===== config.mk =====
export PLATFORM = asap7
export DESIGN_NAME = fetch_unit
export DESIGN_NICKNAME = d
export VERILOG_FILES = /design/src/rtl/dibu_pkg.sv /design/src/rtl/fetch_unit.sv
export SDC_FILE = /design/constraint.sdc
export NUM_CORES = 1
export LEC_CHECK = 0
export ABC_CLOCK_PERIOD_IN_PS = 490
export BUFFER_PORTS_ARGS = -buffer_cell BUFx2_ASAP7_75t_R
export CAP_MARGIN = 20
export CORE_AREA = 1.5 1.5 9.3 9.5
export CORNER = TC
export CTS_BUF_LIST = BUFx8_ASAP7_75t_R
export DETAILED_ROUTE_END_ITERATION = 8
export DIE_AREA = 0 0 10.8 11
export PLACE_DENSITY = 0.78
export SLEW_MARGIN = 5
export SYNTH_ARGS = -nofsm -noshare
export SYNTH_HDL_FRONTEND = slang
export SYNTH_SLANG_ARGS = --single-unit
export TNS_END_PERCENT = 30

===== constraint.sdc =====
# times in ps, capacitances in fF
create_clock -name clk -period 490 [get_ports clk]
set_clock_uncertainty 15 [all_clocks]
set_input_delay 24.5 -clock clk [delete_from_list [all_inputs] [get_ports clk]]
set_output_delay 24.5 -clock clk [all_outputs]
set_load 2 [all_outputs]

===== src/rtl/dibu_pkg.sv =====
// Shared constants and types for the instruction-fetch datapath.
package dibu_pkg;

  localparam int unsigned PC_W    = 9;
  localparam int unsigned INSTR_W = 16;

  typedef enum logic [1:0] {
    IDLE = 2'd0,
    REQ  = 2'd1,
    HOLD = 2'd2,
    HALT = 2'd3
  } fetch_state_t;

  localparam logic [1:0] ERR_NONE    = 2'd0;
  localparam logic [1:0] ERR_PC      = 2'd1;
  localparam logic [1:0] ERR_TIMEOUT = 2'd2;

  typedef struct packed {
    logic [PC_W-1:0]    pc;
    logic [INSTR_W-1:0] data;
  } ir_word_t;

endpackage


===== src/rtl/fetch_unit.sv =====
// Instruction fetch: reads imem at the current PC and offers the word to decode,
// with flush-on-redirect, ack timeout and a sticky halt on errors.
module fetch_unit
  import dibu_pkg::*;
#(
  parameter int unsigned MAX_WAIT = 15
) (
  input  logic               clk,
  input  logic               rst,
  input  logic [PC_W-1:0]    pc_in,
  input  logic               pc_err,
  output logic               pc_inc,
  output logic               mem_req,
  output logic [PC_W-1:0]    mem_addr,
  input  logic               mem_ack,
  input  logic [INSTR_W-1:0] mem_rdata,
  output logic               ir_valid,
  output logic [INSTR_W-1:0] ir_data,
  output logic [PC_W-1:0]    ir_pc,
  input  logic               ir_ready,
  input  logic               flush,
  output logic               halted,
  output logic [1:0]         err_code
);

  localparam int unsigned CNT_W = $clog2(MAX_WAIT + 1);
  localparam logic [CNT_W-1:0] CNT_LAST = CNT_W'(MAX_WAIT - 1);

  fetch_state_t    state_q, state_d;
  logic [CNT_W-1:0] cnt_q, cnt_d;
  logic            drop_q, drop_d;
  ir_word_t        word_q, word_d;
  logic            req_d, valid_d, halted_d;
  logic [PC_W-1:0] addr_d;
  logic [1:0]      err_d;

  assign ir_data = word_q.data;
  assign ir_pc   = word_q.pc;

  always_ff @(posedge clk) begin
    if (rst) begin
      state_q  <= IDLE;
      cnt_q    <= '0;
      drop_q   <= 1'b0;
      word_q   <= '0;
      mem_req  <= 1'b0;
      mem_addr <= '0;
      ir_valid <= 1'b0;
      halted   <= 1'b0;
      err_code <= ERR_NONE;
    end else begin
      state_q  <= state_d;
      cnt_q    <= cnt_d;
      drop_q   <= drop_d;
      word_q   <= word_d;
      mem_req  <= req_d;
      mem_addr <= addr_d;
      ir_valid <= valid_d;
      halted   <= halted_d;
      err_code <= err_d;
    end
  end

  always_comb begin
    state_d  = state_q;
    cnt_d    = cnt_q;
    drop_d   = drop_q;
    word_d   = word_q;
    req_d    = mem_req;
    addr_d   = mem_addr;
    valid_d  = ir_valid;
    halted_d = halted;
    err_d    = err_code;
    pc_inc   = 1'b0;

    unique case (state_q)
      IDLE: begin
        state_d = REQ;
        addr_d  = pc_in;
        cnt_d   = '0;
        req_d   = 1'b1;
      end
      REQ: begin
        if (mem_ack) begin
          req_d = 1'b0;
          if (drop_q || flush) begin
            drop_d  = 1'b0;
            state_d = IDLE;
          end else begin
            word_d  = '{pc: mem_addr, data: mem_rdata};
            valid_d = 1'b1;
            pc_inc  = 1'b1;
            state_d = HOLD;
          end
        end else if (cnt_q == CNT_LAST) begin
          req_d    = 1'b0;
          drop_d   = 1'b0;
          halted_d = 1'b1;
          err_d    = ERR_TIMEOUT;
          state_d  = HALT;
        end else begin
          cnt_d = cnt_q + CNT_W'(1);
          // A request cannot be withdrawn; remember to discard its data.
          if (flush) drop_d = 1'b1;
        end
      end
      HOLD: begin
        if (ir_ready && !flush) begin
          valid_d = 1'b0;
          addr_d  = pc_in;
          cnt_d   = '0;
          req_d   = 1'b1;
          state_d = REQ;
        end else if (flush) begin
          valid_d = 1'b0;
          state_d = IDLE;
        end
      end
      HALT: begin
        req_d   = 1'b0;
        valid_d = 1'b0;
      end
      default: state_d = IDLE;
    endcase

    // PC-bank error wins over everything, including a same-cycle ack.
    if (pc_err && state_q != HALT) begin
      state_d  = HALT;
      err_d    = ERR_PC;
      halted_d = 1'b1;
      req_d    = 1'b0;
      valid_d  = 1'b0;
      drop_d   = 1'b0;
      word_d   = word_q;
      pc_inc   = 1'b0;
    end
  end

endmodule


# [After elaboration in Yosys (flattened, before gate mapping)]
# Index checks and enable logic that the tools add are counted.
[op_classes] add_sub_neg=1 eq_ne=16 mux=38 bitwise=3 reduce_logical=22
[op_table] cell="1-bit two-way mux" count=23
[op_table] cell="9-bit one-hot mux with 2 select lines" count=1
[op_table] cell="2-bit two-way mux" count=6
[op_table] cell="4-bit two-way mux" count=3
[op_table] cell="2-bit != test, second input constant" count=6
[op_table] cell="4-bit one-hot mux with 3 select lines" count=1
[op_table] cell="3-bit AND reduction" count=4
[op_table] cell="4-bit AND reduction" count=3
[op_table] cell="9-bit two-way mux" count=1
[op_table] cell="3-bit nonzero test" count=3
[op_table] cell="4-bit != test, second input constant" count=2
[op_table] cell="3-bit != test, second input constant" count=2
[op_table] cell="2-bit one-hot mux with 3 select lines" count=1
[op_table] cell="2-bit nonzero test" count=3
[op_table] cell="4-bit by 1-bit adder with 4-bit output, second input constant" count=1
[op_table] cell="2-bit == test, second input constant" count=2
[op_table] cell="4-bit == test, second input constant" count=1
[op_table] cell="2-bit by 1-bit != test with 1-bit output, second input constant" count=2
[op_table] cell="1-bit one-hot mux with 4 select lines" count=1
[op_table] cell="2-bit AND reduction" count=2
[op_table] cell="4-bit nonzero test" count=1
[op_table] cell="1-bit inverter" count=3
[op_table] cell="1-bit one-hot mux with 3 select lines" count=1
[op_table] cell="2-bit by 1-bit == test with 1-bit output, second input constant" count=1
[op_table] cell="other kinds (5)" count=6
[word_totals] regBits=46 inputBits=31 wordCells=91

# [Longest topological paths before layout]
# Gate-level depths: netlist (run 1).
[depth] ltp_word=5 mapped_depth=6 ltp_nobuf=4

# [Worst setup path before layout (run 1)]
# Ideal clock, no wire load.
[synth_path] path_kind="flip-flop to flip-flop" startpoint="register state_q[1]" endpoint="register word_q, in the netlist ir_data[0]" setup_ps=20.1 arrival_ps=237.7 required_ps=454.9 slack_ps=217.2 stages_incl_launch_ff=7 path_buffers=2 synth_period_minus_slack_ps=272.8 path_cell_list="DFFHQNx1 -> INVx4 -> OR5x1 -> BUFx6f -> NOR2x2 -> BUFx3 -> OA211x2"
[synth_between] elab_chain_len=4 elab_cells_between_ends=5
[synth_rtl] element="from (decl)" line="fetch_unit.sv:29" text="fetch_state_t state_q, state_d;"
[synth_rtl] element="from (signal assigned)" line="fetch_unit.sv:52" text="state_q <= state_d;"
[synth_rtl] element="2-bit != test" line="fetch_unit.sv:127" text="if (pc_err && state_q != HALT) begin"
[synth_rtl] element="1-bit logical AND" line="fetch_unit.sv:127"
[synth_rtl] element="1-bit inverter (no line)"
[synth_rtl] element="4-bit AND reduction (no line) *"
[synth_rtl] element="to (signal assigned)" line="fetch_unit.sv:55" text="word_q <= word_d;"
[synth_rtl] element="to (decl)" line="fetch_unit.sv:32" text="ir_word_t word_q, word_d;"
# Every way passes the cells marked *; elsewhere a longest branch is shown, timed or not.
# A chain may end at the register's enable or synchronous reset.

# [Worst setup path in the final report (run 1)]
[layout_path] startpoint="register state_q[1]" endpoint="output port pc_inc"
[layout_between] elab_chain_len=3 elab_cells_between_ends=5
[layout_rtl] element="2-bit by 1-bit == test with 1-bit output or 2-bit != test (tied branches)" line="fetch_unit.sv:76, fetch_unit.sv:127"
[layout_rtl] element="1-bit two-way mux or 1-bit logical AND (tied branches)" line="fetch_unit.sv:76, fetch_unit.sv:127"
[layout_rtl] element="1-bit two-way mux *" line="fetch_unit.sv:127"
[layout_rtl] element="to (decl)" line="fetch_unit.sv:12" text="output logic pc_inc,"
# Marks and branches as above.

==> reports/qor.csv, run 1 <==
metric,value,unit
dr.pass1.iters,3,
grt_max_degree,41,
num_antenna_cells,0,
worst_setup_path_start_kind,flip-flop,
drc,0,
cts_resized,0,
place.gp.congestion,0.530,
cts_root_buf,BUFx8,
synth_top_area_share,0.453,
clk_pin_slew,18,ps
yosys.area.top_type,DFFHQNx1,
synth_area_leaders,"DFFHQNx1 45%, OA211x2 15%, OR3x1 8.3%",
fin_nets,337,
slew_viol_final,0,
wl,644,um
die_h,11,um
wire_per_inst,1.76,um
start_util,0.486,
async_reset_ff_frac,0,
synthToLayoutAreaGrowth,25.5,%
tightest_slew,218,ps
dp_hpwl,453,um
rows,29,
die_w,10.8,um
synth_compound_area_frac,0.235,
path_cells,INVx4 > OR5x1 > NOR2x2 > BUFx2,
syn_inst,231,
drt_iter0_drc,21,
clock_latency,49,ps
pin_count,71,
synth_comb_area_leader,compound AO/OA/AOI/OAI gates,
synth_fp_nets,262,
grt_pass1_wl,1.01,mm
ys_types,30,
setup_violations,0,
synthAdderAreaFrac,0,
cts_buffers,5,
pwr-share-comb,0.164,
synth-seq-cells,46,
critPathMaxFanout,26,
avgSynthCellArea,0.128,um2
rsz0062_at_grt,no,
drive_above_1_share,0.472,
status,"complete, no violations",
worstPathArrival,299,ps
synth_common_cells,"50 x INVx1, 46 x DFFHQNx1, 39 x OA211x2, 28 x OR3x1",
synthXorXnorAreaFrac,0,
end_kind,output pin,
relSlewSlack,0.317,
core_region_area,60.9,um2
path_class,reg -> out,
synth_area,29.6,um2
power_frac_seq,0.510,
hold_class,in -> reg,
ir_worst_vdd,2170,uV
grt_pass1_vias,2161,
switching_share,0.270,
finalCritPeriodShare,0.691,
grt.overflow.total,0,
worst-endpoint-required,451,ps
cts_buffer_depth,2,
routed_via_density,6.39,
io_buffers,70,
crit_path_top_delay_cell,DFFHQNx1,
synthSimpleGateAreaFrac,0.187,
cts_tree,done,
setup_tns,0,ps
finalHoldViolCount,0,
critPathMaxStageDelay,81,ps
yosysMostFrequentCell,INVx1,
p_per_area,6450,nW/um2
clock_sinks,46,
pwr-share-clk,0.326,
vias,2332,
ys.flop_type,DFFHQNx1,
ys_warn_count,1,
timing.final.crit_period,339,ps
cap_violations,0,
placed_cells,344,
final_util,0.610,
htree_num_levels,2,
timing.fmax,2950,MHz
dieArea,119,um2
p_sw,0.0646,mW
postRouteAntennaNets,0,
p_int,0.175,mW
yosysSeqAreaShare,0.453,
p_leak,33.4,nW
grt_use_total,0.0661,
stdcell_count,365,
==> through the flow <==
| stage | hold WS, ps | power, mW | setup WS [ps] | area (um2) |
|---|---|---|---|---|
| after floorplan | 23.1 | 0.153 | 217 | 29.6 |
| after global placement | 38.3 | 0.164 | 201 | 35.1 |
| after detailed placement | 38.2 | 0.164 | 197 | 35.1 |
| after CTS | 1.63 | 0.241 | 154 | 37.1 |
| after global routing | 3.69 | 0.246 | 143 | 37.1 |
| final | 1.93 | 0.240 | 151 | 37.1 |
==> sequential cells by signal, summed over array words and instances, names as in the netlist <==
register	cells
mem_req	1
cnt_q	4
ir_data	16
drop_q	1
err_code	2
state_q	2
mem_addr	9
halted	1
ir_valid	1
ir_pc	9
==> kinds of logic after synthesis <==
group / after synthesis
AND/OR/NAND/NOR: 60
buffers and inverters: 67
AO/OA/AOI/OAI: 58
flip-flops: 46
==> repair_timing <==
item | 4_1_cts | 5_1_grt
setup buffers | 0 | 0
hold buffers | 13 | 0
endpoints found under the hold margin | 13 | 0
==> power by group through the flow <==
stage	Sequential, mW	Clock [mW]	Combinational, mW
4_1_cts	0.122	0.0791	0.0396
5_1_grt	0.122	0.0822	0.0415
6_report	0.122	0.0781	0.0393
3_3_place_gp	0.126	0	0.0374
2_1_floorplan	0.126	0	0.0276
3_5_place_dp	0.126	0	0.0377
==> worst max-delay path: cells and delay by family, from the launching register on <==
kind | cells | cell delay (ps)
DFF | 1 | 81
buffers and inverters | 2 | 58
and+or+nand+nor | 2 | 104
==> layout make-up <==
| cell class | instances | area (um2) |
|---|---|---|
| repair buffers | 84 | 6.14 |
| fillers | 342 | 23.7 |
| inverters | 51 | 2.27 |
| well taps | 58 | 1.69 |
| flip-flops and latches | 46 | 13.4 |
| multi-input cells | 118 | 12.5 |
| clock buffers | 5 | 0.875 |
| clock inverters | 3 | 0.248 |
==> layer usage <==
metal / GRT usage / wire length [um] / vias to the layer above
M7: 0 / 0 / -
M6: 0 / 0 / 0
M5: 0.0246 / 35 / 0
M4: 0.0209 / 62 / 51
M3: 0.126 / 303 / 175
M2: 0.152 / 243 / 1175
M1: - / - / 931
==> final timing paths <==
check	endpoint	from	depth (start not counted)	slack, ps
hold reg to reg	drop_q$_SDFFE_PP0P_	drop_q$_SDFFE_PP0P_	1	44
setup reg to reg	ir_data[4]$_SDFFE_PP0P_	state_q[1]$_SDFFE_PP0P_	5	188
setup / recovery	pc_inc	state_q[1]$_SDFFE_PP0P_	4	151
hold / removal	state_q[1]$_SDFFE_PP0P_	rst	3	2
==> cells in the final DEF (no fill, tap or decap), types with 2 or more instances in the layout <==
cell	netlist	layout
AO21x1	5	5
OA211x2	39	39
OR4x1	2	2
INVx4	1	2
AND3x1	3	3
OA21x2	6	6
BUFx2	11	83
OR3x1	28	28
DFFHQNx1	46	46
INVx1	50	50
AND4x1	3	3
BUFx8	0	5
NAND2x1	11	11
NOR2x1	6	6
Power figures use the tool's default switching activity.
==> inputs of run 2 (changes only) <==
--- a/config.mk
+++ b/config.mk
@@ -5,14 +5,15 @@
 export SDC_FILE = /design/constraint.sdc
 export NUM_CORES = 1
 export LEC_CHECK = 0
-export ABC_CLOCK_PERIOD_IN_PS = 490
+export ABC_AREA = 1
+export ABC_CLOCK_PERIOD_IN_PS = 310
 export BUFFER_PORTS_ARGS = -buffer_cell BUFx2_ASAP7_75t_R
 export CAP_MARGIN = 20
-export CORE_AREA = 1.5 1.5 9.3 9.5
+export CORE_AREA = 1.5 1.5 10 10.2
 export CORNER = TC
 export CTS_BUF_LIST = BUFx8_ASAP7_75t_R
 export DETAILED_ROUTE_END_ITERATION = 8
-export DIE_AREA = 0 0 10.8 11
+export DIE_AREA = 0 0 11.5 11.7
 export PLACE_DENSITY = 0.78
 export SLEW_MARGIN = 5
 export SYNTH_ARGS = -nofsm -noshare
==> constraint.sdc (replaced) <==
# times in ps, capacitances in fF
create_clock -name clk -period 310 [get_ports clk]
set_clock_uncertainty 15 [all_clocks]
set_input_delay 15.5 -clock clk [delete_from_list [all_inputs] [get_ports clk]]
set_output_delay 15.5 -clock clk [all_outputs]
set_load 2 [all_outputs]
==> reports/qor.csv, run 2 <==
metric,value,unit
place.gp.congestion,0.489,
grt_pass1_wl,1.13,mm
setup_tns,0,ps
cts_tree,done,
ir_worst_vdd,3560,uV
synth_area,34.5,um2
largest_reg_flops,16,
power_frac_seq,0.478,
critPathMaxFanout,51,
layout_commonest_cell,BUFx2,
final_util,0.648,
pwr-share-comb,0.243,
setup_violations,0,
yosysSeqAreaShare,0.389,
rows,31,
status,"complete, no violations",
p_leak,43.5,nW
worst-endpoint-required,280,ps
tightest_slew,80.3,ps
clk_pin_slew,17,ps
dp_hpwl,493,um
ys_warn_count,1,
io_buffers,70,
cts_buffers,5,
cts_root_buf,BUFx8,
cap_violations,0,
avgSynthCellArea,0.131,um2
relSlewSlack,0.749,
pwr-share-clk,0.278,
finalCritPeriodShare,0.996,
path_class,reg -> out,
synth_area_leaders,"DFFHQNx1 39%, NOR2x2 11%, OAI21x1 8.8%",
crit_path_top_delay_cell,DFFHQNx1,
fin_nets,421,
synth_top_area_share,0.389,
grt_use_total,0.0639,
power,0.407,mW
syn_inst,263,
die_h,11.7,um
timing.final.ws_setup,1.10,ps
whs,1.40,ps
slew_viol_final,0,
htree_num_levels,2,
p_per_area,8830,nW/um2
clock_latency,48,ps
worstPathArrival,278,ps
num_antenna_cells,0,
clock_sinks,46,
timing.final.crit_period,309,ps
async_reset_ff_frac,0,
grt_pass1_vias,2448,
placed_cells,388,
finalHoldViolCount,0,
routed_via_density,5.53,
synth_common_cells,"46 x DFFHQNx1, 43 x INVx1, 26 x OA21x2, 26 x OAI21x1, 25 x NOR2x2",
drc,0,
wire_per_inst,1.51,um
start_util,0.486,
worst_setup_path_start_kind,flip-flop,
final_cell_mix,"123 x BUFx2, 46 x DFFHQNx1, 41 x INVx1",
pin_count,71,
grt.overflow.total,0,
dieArea,135,um2
wl,682,um
preCtsSetupSlack,23.1,ps
vias,2500,
rsz0062_at_grt,no,
core_region_area,71.0,um2
stdcell_count,452,
end_kind,output pin,
dr.pass1.iters,2,
hold_class,in -> reg,
grt_max_degree,52,
stdcell_area,46.0,um2
yosys.area.top_type,DFFHQNx1,
switching_share,0.276,
drive_above_1_share,0.592,
critPathMaxStageDelay,64,ps
fill_cells,369,
synth_fp_nets,294,
rrSetupSlack,31,ps
p_int,0.294,mW
synthToLayoutAreaGrowth,33.4,%
synth-seq-cells,46,
ys_types,23,
postRouteAntennaNets,0,
die_w,11.5,um
timing.fmax,3240,MHz
cts_buffer_depth,2,
yosysMostFrequentCell,DFFHQNx1,
ys.flop_type,DFFHQNx1,
p_sw,0.112,mW
place_area,40.7,um2
path_cells,INVx4 > NOR2x2 > AND4x2 > NAND2x2 > BUFx16f > INVx2 > BUFx2,
drt_iter0_drc,56,
[run 2: cell types whose count changed after synthesis, sizes merged, moves of 20 or more]
cell | previous run | this run
OA211 | 39 | 0
AND2 | 1 | 27
NOR2 | 7 | 38
OR3 | 28 | 1
OAI21 | 1 | 26
OA21 | 6 | 26
[run 2: logic make-up (layout without fill, tap and decap cells)]
kind of cell | after synthesis | count (layout) | share of synthesized area
and+or+nand+nor | 84 | 84 | 0.281
AOI/OAI and AO/OA | 69 | 69 | 0.223
DFF | 46 | 46 | 0.389
buffers and inverters | 64 | 191 | 0.107
[run 2: final cells by class]
| class | count | area [um2] | area share |
|---|---|---|---|
| Multi-Input combinational cell | 153 | 17.4 | 0.378 |
| Sequential cell | 46 | 13.4 | 0.292 |
| Timing Repair Buffer | 130 | 9.81 | 0.213 |
| Inverter | 54 | 2.58 | 0.0561 |
| Tap cell | 62 | 1.81 | 0.0393 |
| Clock buffer | 5 | 0.875 | 0.0190 |
| Clock inverter | 2 | 0.117 | 0.00253 |
[run 2: critical path: cells and delay by family (launching register included)]
family / cells / cell delay (ps)
buffers and inverters: 4 / 80
and+or+nand+nor: 3 / 64
DFF: 1 / 64
[run 2: per-layer routing]
metal | routed length, um | vias to the layer above | GRT usage
M5 | 49 | 2 | 0.0264
M6 | 0 | 0 | 0
M1 | - | 1055 | -
M2 | 247 | 1260 | 0.134
M3 | 322 | 141 | 0.131
M4 | 61 | 42 | 0.0202
M7 | 0 | - | 0
[run 2: worst paths after layout]
| kind | startpoint | endpoint | depth (start not counted) |
|---|---|---|---|
| hold / removal | flush | drop_q$_SDFFE_PP0P_ | 4 |
| setup reg to reg | state_q[1]$_SDFFE_PP0P_ | mem_addr[6]$_SDFFE_PP0P_ | 7 |
| hold reg to reg | ir_valid$_SDFFE_PP0P_ | ir_valid$_SDFFE_PP0P_ | 1 |
| setup / recovery | state_q[1]$_SDFFE_PP0P_ | pc_inc | 7 |
[run 2: repair_timing]
action                     4_1_cts  5_1_grt
gates resized for setup          1        3
setup buffers                    1        3
setup endpoints to repair        1        1
hold buffers                    53        0
hold endpoints to repair        32        0
pin swaps                        0        1
[run 2: power groups by stage]
stage	combinational [mW]	sequential (mW)	clock, mW
final	0.0989	0.194	0.113
after global routing	0.104	0.195	0.120
after CTS	0.0971	0.195	0.116
after detailed placement	0.0850	0.201	0
after global placement	0.0845	0.200	0
after floorplan	0.0654	0.200	0
==> inputs of run 3 (changes only) <==
--- a/config.mk
+++ b/config.mk
@@ -14,7 +14,7 @@
 export CTS_BUF_LIST = BUFx8_ASAP7_75t_R
 export DETAILED_ROUTE_END_ITERATION = 8
 export DIE_AREA = 0 0 11.5 11.7
-export PLACE_DENSITY = 0.78
+export PLACE_DENSITY = 0.88
 export SLEW_MARGIN = 5
 export SYNTH_ARGS = -nofsm -noshare
 export SYNTH_HDL_FRONTEND = slang
==> reports/qor.csv, run 3 (same netlist as run 2, synthesis figures left out) <==
metric,value,unit
rows,31,
io_buffers,70,
die_h,11.7,um
largest_reg_flops,16,
cts_buffers,5,
core_region_area,71.0,um2
grt_pass1_wl,1.14,mm
cts_buffer_depth,2,
p_per_area,8930,nW/um2
routed_via_density,5.55,
grt_use_total,0.0641,
timing.fmax,3350,MHz
grt_max_degree,32,
worstPathArrival,268,ps
stdcell_count,456,
status,"complete, no violations",
place.gp.congestion,0.489,
final_cell_mix,"123 x BUFx2, 46 x DFFHQNx1, 44 x INVx1",
wire_per_inst,1.52,um
clock_sinks,46,
pin_count,71,
tightest_slew,102,ps
hold_class,in -> reg,
clk_pin_slew,18,ps
num_antenna_cells,0,
dr.pass1.iters,2,
finalCritPeriodShare,0.964,
worst-endpoint-required,280,ps
die_w,11.5,um
cap_violations,0,
p_leak,44.0,nW
timing.final.crit_period,299,ps
synthToLayoutAreaGrowth,34.3,%
rsz0062_at_grt,no,
dp_hpwl,513,um
fin_nets,424,
worst_setup_path_start_kind,flip-flop,
grt.overflow.total,0,
postRouteAntennaNets,0,
whs,0.722,ps
vias,2533,
path_class,reg -> out,
drive_above_1_share,0.589,
start_util,0.486,
drc,0,
cts_root_buf,BUFx8,
slew_viol_final,0,
critPathMaxFanout,31,
placed_cells,390,
clock_latency,49,ps
ir_worst_vdd,2460,uV
finalHoldViolCount,0,
setup_tns,0,ps
setup_violations,0,
layout_commonest_cell,BUFx2,
relSlewSlack,0.681,
wl,695,um
end_kind,output pin,
dieArea,135,um2
cts_tree,done,
htree_num_levels,2,
drt_iter0_drc,31,
grt_pass1_vias,2483,
[run 3: changes by cell type in the layout (fill, tap and decap cells not counted)]
cell / previous run / this run
INVx2: 14 / 10
INVx4: 1 / 2
BUFx16f: 1 / 0
BUFx12f: 0 / 1
INVx1: 41 / 44
INVx3: 0 / 1
BUFx3: 6 / 8
BUFx6f: 0 / 1
[run 3: final cells by class]
| cell class | count | area [um2] |
|---|---|---|
| fill | 324 | 24.6 |
| multi-input combinational | 153 | 17.4 |
| sequential | 46 | 13.4 |
| timing repair buffer | 133 | 10.1 |
| inverter | 54 | 2.55 |
| tap | 62 | 1.81 |
| clock buffer | 5 | 0.875 |
| clock inverter | 3 | 0.204 |
[run 3: repair_timing]
action,in CTS,in global routing
endpoints found under the hold margin,32,0
setup endpoints to repair,1,1
setup buffers,1,4
resized for setup,0,2
hold buffers,53,0
[run 3: where the power goes]
group	internal, mW	switching, mW
Sequential	0.188	0.00603
Clock	0.0586	0.0602
Combinational	0.0500	0.0504
[run 3: routing by layer]
layer | wire (um) | track usage | vias up | share of wire
M4 | 56 | 0.0219 | 44 | 0.081
M1 | - | - | 1062 | -
M3 | 335 | 0.134 | 125 | 0.48
M6 | 0 | 0 | 0 | 0
M5 | 47 | 0.0267 | 0 | 0.068
M7 | 0 | 0 | - | 0
M2 | 256 | 0.129 | 1302 | 0.37
[run 3: final timing paths]
check | start | end | slack [ps] | depth (start not counted)
max | state_q[1]$_SDFFE_PP0P_ | pc_inc | 11 | 7
min | flush | drop_q$_SDFFE_PP0P_ | 0.7 | 4
max reg2reg | state_q[1]$_SDFFE_PP0P_ | mem_addr[4]$_SDFFE_PP0P_ | 15 | 8
min reg2reg | ir_valid$_SDFFE_PP0P_ | ir_valid$_SDFFE_PP0P_ | 45 | 1
[run 3: worst max-delay path, stage by stage (launching register included)]
cell      delay [ps]
DFFHQNx1          65
INVx4             14
NOR2x2            16
AND4x2            40
NAND2x2           15
BUFx12f           25
INVx1             13
BUFx2             22
[run 3: through the flow]
step | total power [mW] | util | setup WS (ps) | area (um2)
6_report | 0.414 | 0.653 | 11.3 | 46.3
5_1_grt | 0.424 | 0.653 | 1.34 | 46.3
4_1_cts | 0.412 | 0.646 | 0.549 | 45.9
3_5_place_dp | 0.286 | 0.576 | 42.4 | 40.8
3_3_place_gp | 0.285 | 0.576 | 43.9 | 40.8
2_1_floorplan | 0.265 | - | 63.8 | 34.5
